File: src/rtl/mips_cpu_bus_arbiter.sv
// Two-master arbiter that funnels instruction fetches and data loads/stores onto one Avalon master port.
// Tie-break policy: define ARB_ROUND_ROBIN_EN for round-robin, otherwise the data port wins ties.
module mips_cpu_bus_arbiter (
    input  logic        clk,
    input  logic        rst,

    input  logic        i_read,
    input  logic [31:0] i_address,
    output logic [31:0] i_readdata,
    output logic        i_ack,

    input  logic        d_read,
    input  logic        d_write,
    input  logic [31:0] d_address,
    input  logic [31:0] d_writedata,
    input  logic [3:0]  d_byteenable,
    output logic [31:0] d_readdata,
    output logic        d_ack,

    output logic [31:0] address,
    output logic        read,
    output logic        write,
    output logic [31:0] writedata,
    output logic [3:0]  byteenable,
    input  logic        waitrequest,
    input  logic [31:0] readdata
);

    typedef enum logic [1:0] {
        S_IDLE = 2'd0,
        S_BUS  = 2'd1,
        S_RESP = 2'd2
    } state_t;

    state_t      state_q;
    logic        grant_data_q;
    logic [31:0] address_q;
    logic        read_q;
    logic        write_q;
    logic [31:0] writedata_q;
    logic [3:0]  byteenable_q;
    logic [31:0] i_readdata_q;
    logic [31:0] d_readdata_q;
    logic        i_ack_q;
    logic        d_ack_q;

    logic        i_pend;
    logic        d_pend;
    logic        pick_data_d;

`ifdef ARB_ROUND_ROBIN_EN
    // 1 when the data port received the most recent grant
    logic        last_data_q;
`endif

    assign i_pend = i_read;
    assign d_pend = d_read | d_write;

    always_comb begin
        pick_data_d = 1'b0;
`ifdef ARB_ROUND_ROBIN_EN
        if (d_pend && i_pend) begin
            pick_data_d = ~last_data_q;
        end else begin
            pick_data_d = d_pend;
        end
`else
        pick_data_d = d_pend;
`endif
    end

    always_ff @(posedge clk or posedge rst) begin
        if (rst) begin
            state_q      <= S_IDLE;
            grant_data_q <= 1'b0;
            address_q    <= 32'h0;
            read_q       <= 1'b0;
            write_q      <= 1'b0;
            writedata_q  <= 32'h0;
            byteenable_q <= 4'h0;
            i_readdata_q <= 32'h0;
            d_readdata_q <= 32'h0;
            i_ack_q      <= 1'b0;
            d_ack_q      <= 1'b0;
`ifdef ARB_ROUND_ROBIN_EN
            last_data_q  <= 1'b0;
`endif
        end else begin
            case (state_q)
                S_IDLE: begin
                    if (i_pend || d_pend) begin
                        grant_data_q <= pick_data_d;
`ifdef ARB_ROUND_ROBIN_EN
                        last_data_q  <= pick_data_d;
`endif
                        if (pick_data_d) begin
                            // Simultaneous read and write is issued as a write
                            address_q    <= d_address;
                            read_q       <= d_read & ~d_write;
                            write_q      <= d_write;
                            writedata_q  <= d_writedata;
                            byteenable_q <= d_byteenable;
                        end else begin
                            address_q    <= i_address;
                            read_q       <= 1'b1;
                            write_q      <= 1'b0;
                            writedata_q  <= 32'h0;
                            byteenable_q <= 4'hF;
                        end
                        state_q <= S_BUS;
                    end
                end
                S_BUS: begin
                    if (!waitrequest) begin
                        if (read_q) begin
                            if (grant_data_q) begin
                                d_readdata_q <= readdata;
                            end else begin
                                i_readdata_q <= readdata;
                            end
                        end
                        read_q  <= 1'b0;
                        write_q <= 1'b0;
                        i_ack_q <= ~grant_data_q;
                        d_ack_q <= grant_data_q;
                        state_q <= S_RESP;
                    end
                end
                S_RESP: begin
                    i_ack_q <= 1'b0;
                    d_ack_q <= 1'b0;
                    state_q <= S_IDLE;
                end
                default: begin
                    state_q <= S_IDLE;
                end
            endcase
        end
    end

    assign address    = address_q;
    assign read       = read_q;
    assign write      = write_q;
    assign writedata  = writedata_q;
    assign byteenable = byteenable_q;
    assign i_readdata = i_readdata_q;
    assign d_readdata = d_readdata_q;
    assign i_ack      = i_ack_q;
    assign d_ack      = d_ack_q;

endmodule

File: config.mk
export PLATFORM = ihp-sg13g2
export DESIGN_NAME = mips_cpu_bus_arbiter
export DESIGN_NICKNAME = d
export VERILOG_FILES = /design/src/rtl/mips_cpu_bus_arbiter.sv
export SDC_FILE = /design/constraint.sdc
export NUM_CORES = 1
export LEC_CHECK = 0
export BUFFER_PORTS_ARGS = -buffer_cell sg13g2_buf_2
export CORE_ASPECT_RATIO = 0.7
export CORE_MARGIN = 30
export CORE_UTILIZATION = 50
export CTS_CLUSTER_DIAMETER = 100
export DETAILED_ROUTE_END_ITERATION = 7
export GPL_TIMING_DRIVEN = 0
export PLACE_DENSITY_LB_ADDON = 0.1
export SYNTH_ARGS = -nofsm -noshare
export SYNTH_HDL_FRONTEND = slang
export SYNTH_SLANG_ARGS = --single-unit
File: constraint.sdc
create_clock -name clk -period 5.2 [get_ports clk]
set_input_delay 0.26 -clock clk [delete_from_list [all_inputs] [get_ports clk]]
set_output_delay 0.26 -clock clk [all_outputs]
set_load 0.005 [all_outputs]
==> results of run 1 <==
-- where the power goes --
group,switching [mW],internal [mW]
Clock,0.382,0.916
Sequential,0.167,2.16
Combinational,0.500,0.641
-- layer usage --
| metal | vias to the layer above | part of all wire |
|---|---|---|
| Metal1 | 2385 | - |
| Metal2 | 2106 | 0.55 |
| Metal3 | 40 | 0.44 |
| Metal4 | 0 | 0.012 |
| Metal5 | - | 0 |
-- logic make-up (layout without fill, tap and decap cells) --
group                  after synthesis  count (layout)  synth area share
DFF                                139             139            0.6403
AOI/OAI and AO/OA                   46              46           0.04025
buffers and inverters               77             459           0.05665
muxes                              129             129            0.2204
and+or+nand+nor                     48              48           0.04231
-- stage by stage --
stage	cell area [um2]	hold slack, ns	power [mW]
final	15030	0.06121	4.763
after global routing	15030	0.04616	4.969
after CTS	15030	0.03987	4.799
after detailed placement	13470	0.2890	3.493
after global placement	13110	0.2853	3.435
after floorplan	10630	0.2812	2.842
-- layout by cell type (no fill, tap or decap), types with 2 or more instances in the layout --
cell | Yosys | final
inv_1 | 46 | 57
mux2_2 | 2 | 2
a21oi_1 | 2 | 2
nand2_1 | 2 | 2
nor2_1 | 2 | 2
dfrbpq_1 | 139 | 139
buf_2 | 14 | 287
buf_4 | 5 | 5
mux2_1 | 127 | 127
or2_1 | 3 | 3
buf_16 | 0 | 16
buf_1 | 8 | 57
a22oi_1 | 6 | 6
nand3_1 | 34 | 34
buf_8 | 4 | 37
o21ai_1 | 38 | 38
-- worst min-delay path, stage by stage --
cell and delay [ns]:
buf_2 0.06, inv_1 0.03, a22oi_1 0.04
-- worst paths after layout --
check                                     start             end  cells past startpoint
worst max-delay path                 state_q[1]      address[1]                     10
worst min-delay path            d_byteenable[3]   byteenable[3]                      3
worst max register to register       state_q[1]      address[1]                     10
worst min register to register     writedata[1]    writedata[1]                      2
max in group asynchronous                   rst   writedata[27]                      7
min in group asynchronous                   rst  i_readdata[10]                      4
-- state kept, by name, indices dropped and copies added, names as in the netlist --
register / count
d_readdata: 32
i_readdata: 32
address: 32
writedata: 32
byteenable: 4
i_ack: 1
read: 1
state_q: 2
grant_data_q: 1
d_ack: 1
write: 1
-- cell type report --
class / instances / area (um2)
plain buffers: 31 / 352.0
flip-flops and latches: 139 / 6809
fillers: 919 / 5988
clock inverters: 11 / 59.88
clock buffers: 49 / 1504
repair buffers: 322 / 2832
multi-input cells: 223 / 3222
inverters: 46 / 250.4
==> results_dict.tcl, run 1 <==
set metrics [dict create \
    drtIter0Drc 177 \
    dr_wl_metal4_um 344 \
    cts_max_level 5 \
    maxSlewHeadroom 0.8177 \
    ios 274 \
    yosys_warnings 1 \
    final_core_util 0.7151 \
    synthCells 439 \
    metal3WireLength_mm 12.70 \
    die_y_um 182.0 \
    firstDrtPassIters 4 \
    grt_pass1_vias 5066 \
    critical_path.max_stage_delay_ns 0.22 \
    cts-root-buf "buf_8" \
    irDropWorstVdd_v 0.003571 \
    clock-sinks 139 \
    antenna_left 0 \
    busiest_layer "Metal2" \
    slew_viol_final 0 \
    synth_top_area_frac 0.6403 \
    grt_first_pass_wirelength_mm 41.33 \
    cts_buffer_depth 3 \
    dpl.cell_count 761 \
    netlist_area_mm2 0.01063 \
    place.gp.congestion 0.6193 \
    crit_buf_inv 7 \
    status "finished, violations left" \
    globalRouteOverflowTotal 0 \
    yosysMostFrequentCell "dfrbpq_1" \
    p_leak_nw 508.3 \
    die-area_mm2 0.04265 \
    wl_metal2_mm 16.07 \
    maxCapViolCount 0 \
    dp_hpwl_mm 24.06 \
    cp_slowest_cell "buf_1" \
    cp-end-kind "flip-flop" \
    post-place-ws_ns 3.353 \
    worst_path_dominant_cell_family "buffers and inverters" \
    hold_violations 0 \
    die_w_um 234.3 \
    synthTopCellsByCount "dfrbpq_1, mux2_1, inv_1" \
    metal4_usage 0 \
    worstSetupStartpointType "flip-flop" \
    drv_fanout 1 \
    drive_gt1_frac 0.4251 \
    cp_max_fo 8 \
    start_util 0.5060 \
    stdcell_count 821 \
    fp-row-count 32 \
    portBuffers 273 \
    ys_top_cells_by_area "dfrbpq_1, mux2_1, o21ai_1, nand3_1, inv_1" \
    vias 4531 \
    wl_per_cell_um 35.47 \
    insertedDiodeCount 0 \
    min_path_type "in2reg" \
    synth_top_area_cell "dfrbpq_1" \
    path_cells "buf_8 -> nor2_1 -> buf_2 -> buf_1 -> nor2b_2 -> buf_4 -> buf_1 -> buf_4 -> buf_1 -> mux2_1" \
    r2r_slack_ns 3.41 \
    clk_pin_slew_ns 0.03 \
    cts_tree "done" \
    vias_per_cell 5.519 \
    wl_mm 29.12 \
    cts_hold_buf 0 \
    crit_top_cell "buf_1" \
    timing.fmax_mhz 558.7 \
    drc 0 \
    grt_usage 0.08894 \
    syn_area_per_cell_um2 24.22 \
    yosysSeqAreaShare 0.6403 \
    setup_viol 0 \
    period_needed_ns 1.790 \
    use_metal2 0.2223 \
    finalClockSkew_ns 0.007084 \
    fp.coreArea_mm2 0.02102 \
    grt_max_degree 17 \
    cts_buffers 49 \
    setup_slack_ns 3.410 \
    use_metal3 0.1415 \
    finalSetupTns_ns 0 \
    powerDensity_mw_per_mm2 316.9 \
    n_tap_cell 0 \
    syn_nets 577 \
    rsz0062_at_grt "false" \
    criticalPathCategory "reg2reg" \
    cts_setup_buffers 0 \
    synth_cell_types 22 \
    insertion_delay_ns 0.36 \
    period_share 0.3442 \
    synthFlopType "dfrbpq_1" \
    worst_ep_required_time_ns 5.44 \
    violations "max-fanout violations" \
    antenna_found_initial 0 \
    tightestPinTransition_ns 0.4572 \
    synth_seq_cells 139 \
    nets 950 \
    synthToLayoutAreaGrowth_pct 41.34 \
    cp.arrival_ns 2.03 \
    cts_resized 0 \
]
No activity file was read; power rests on OpenSTA's default activity.
==> run 2, diff against run 1 <==
Settings changed: ABC_AREA from default to 1, CORE_UTILIZATION 50 to 45.
Clock period 5.2 ns to 1.5 ns, I/O delays scaled along.
==> run 2 against run 1 <==
Against the previous run:
- the run still ends with max-fanout violations unresolved
- wire length grew 33%
- critical path depth shrank 1
- cell area is 21% higher
- sequential share of layout area down 7.9 points
==> results_dict.tcl, run 2 <==
set metrics [dict create \
    syn_area_per_cell_um2 17.69 \
    crit_buf_inv 6 \
    wl_mm 38.71 \
    vias_per_cell 5.745 \
    cts_max_level 5 \
    crit_top_cell "buf_1" \
    place_area_mm2 0.01451 \
    die_y_um 193.7 \
    cts_buffers 49 \
    cts_buffer_depth 3 \
    period_share 0.9005 \
    synthTopCellsByCount "dfrbpq_1, nand2_1, nand4_1, o21ai_1, nand2_2" \
    drc 0 \
    total_power_mw 17.42 \
    worstSetupStartpointType "flip-flop" \
    irDropWorstVdd_v 0.01504 \
    die-area_mm2 0.04864 \
    worst_path_dominant_cell_family "buffers and inverters" \
    cp-end-kind "flip-flop" \
    cts_tree "done" \
    maxCapViolCount 0 \
    firstDrtPassIters 4 \
    synth_cell_types 19 \
    synthToLayoutAreaGrowth_pct 58.25 \
    synth_seq_cells 139 \
    status "finished, violations left" \
    powerDensity_mw_per_mm2 957.1 \
    cp_max_fo 8 \
    grt_pass1_vias 7063 \
    layout_commonest_cell "buf_2" \
    timing.fmax_mhz 740.3 \
    maxSlewHeadroom 0.8836 \
    grt_usage 0.1043 \
    wl_per_cell_um 32.64 \
    portBuffers 273 \
    setup_viol 0 \
    grt_first_pass_wirelength_mm 55.91 \
    synth_top_area_cell "dfrbpq_1" \
    layout_common_cells "buf_2, dfrbpq_1, dlygate4sd3_1" \
    antenna_found_initial 0 \
    fp.coreArea_mm2 0.02521 \
    metal3WireLength_mm 16.16 \
    die_w_um 251.1 \
    synthFlopType "dfrbpq_1" \
    ys_top_cells_by_area "dfrbpq_1, nand2_1, nand4_1, nand2_2, o21ai_1" \
    tightestPinTransition_ns 0.2917 \
    synthCells 650 \
    cp.arrival_ns 1.58 \
    period_needed_ns 1.351 \
    synth_top_area_frac 0.5922 \
    grt_max_degree 17 \
    clk_pin_slew_ns 0.03 \
    antenna_left 0 \
    insertion_delay_ns 0.37 \
    critical_path.max_stage_delay_ns 0.24 \
    start_util 0.4561 \
    criticalPathCategory "reg2reg" \
    netlist_area_mm2 0.01150 \
    slew_viol_final 0 \
    fp-row-count 35 \
    globalRouteOverflowTotal 0 \
    cp_slowest_cell "buf_1" \
    cts-root-buf "buf_8" \
    finish.instance_area_mm2 0.01820 \
    yosysMostFrequentCell "dfrbpq_1" \
    drv_fanout 1 \
    path_cells "buf_2 -> buf_1 -> inv_2 -> nand3_1 -> buf_4 -> buf_8 -> buf_1 -> nand2_2 -> nand2_1" \
    nets 1315 \
    insertedDiodeCount 0 \
    p_leak_nw 626.1 \
    hold_violations 0 \
    syn_nets 788 \
    min_path_type "in2reg" \
    ios 274 \
    vias 6813 \
    dp_hpwl_mm 28.77 \
    yosys_warnings 1 \
    worst_ep_required_time_ns 1.73 \
    n_tap_cell 0 \
    violations "max-fanout violations" \
    wl_metal2_mm 21.00 \
    finalClockSkew_ns 0.009108 \
    dr_wl_metal4_mm 1.547 \
    clock-sinks 139 \
    drive_gt1_frac 0.3702 \
    rsz0062_at_grt "false" \
    place.gp.congestion 0.5862 \
    yosysSeqAreaShare 0.5922 \
    drtIter0Drc 545 \
]
-- run 2: changes by cell type after synthesis, moves of 9 or more --
cell,change
mux2_1,-127
nand2_1,+107
nand4_1,+64
nand2_2,+60
a21oi_1,+33
nor2_1,+33
nand2b_1,+32
nand3_1,-31
o21ai_1,+26
buf_2,+10
buf_4,+9
-- run 2: metal layers --
| layer | track usage | vias to the layer above | share of wire |
|---|---|---|---|
| Metal1 | - | 3325 | - |
| Metal4 | 0.002449 | 0 | 0.040 |
| Metal5 | 0 | - | 0 |
| Metal3 | 0.1569 | 230 | 0.42 |
| Metal2 | 0.2709 | 3258 | 0.54 |
-- run 2: power breakdown --
part | total [mW] | switching, mW | internal, mW
Sequential | 8.03 | 0.663 | 7.36
Combinational | 4.80 | 2.54 | 2.25
Clock | 4.59 | 1.41 | 3.18
-- run 2: final cells by class --
class                           instances  area [um2]
Fill cell                            1082        7013
Timing Repair Buffer                  476        5133
Sequential cell                       139        6809
Clock buffer                           49        1504
Clock inverter                         11       59.88
Buffer                                 53       709.4
Inverter                               46       255.8
Multi-Input combinational cell        412        3727
-- run 2: worst reg2reg max path, stage by stage (launching register included) --
cell      delay, ns
dfrbpq_1       0.17
buf_2          0.08
buf_1          0.19
inv_2          0.12
nand3_1        0.07
buf_4          0.12
buf_8          0.08
buf_1          0.24
nand2_2        0.09
nand2_1        0.06
-- run 2: path summary, 6_finish.rpt --
path / start / to / slack (ns) / cells past startpoint
setup / recovery: grant_data_q / i_readdata[9] / 0.15 / 9
hold / removal: d_address[25] / address[25] / 0.02 / 3
setup reg to reg: grant_data_q / i_readdata[9] / 0.15 / 9
hold reg to reg: i_readdata[5] / i_readdata[5] / 0.28 / 2
max in group asynchronous: rst / address[9] / 0.69 / 6
min in group asynchronous: rst / address[5] / 0.25 / 4
-- run 2: metrics by stage --
stage               setup WS [ns]  cells  hold slack [ns]  utilization  setup TNS, ns
finish                     0.1492   1186          0.01745       0.7218              0
global route              0.04240   1186         0.004220       0.7218              0
CTS                       0.07703   1186        0.0001308       0.7217              0
detailed placement         0.1019    996           0.2451       0.5755              0
global placement          -0.5209    923           0.2406       0.5544         -65.92
floorplan                0.004655    650           0.1744            -              0
-- run 2: kinds of logic after synthesis --
group                  after synthesis  synth area share
flip-flops                         139            0.5922
AND/OR/NAND/NOR                    307            0.2400
buffers and inverters               99           0.08378
AO/OA/AOI/OAI                      105           0.08408
-- run 2: timing repair --
| action | in CTS | in global routing |
|---|---|---|
| setup buffers | 0 | 0 |
| hold buffers | 130 | 0 |
| gates resized for setup | 0 | 2 |
| endpoints found under the setup margin | 0 | 24 |
| endpoints found under the hold margin | 134 | 0 |
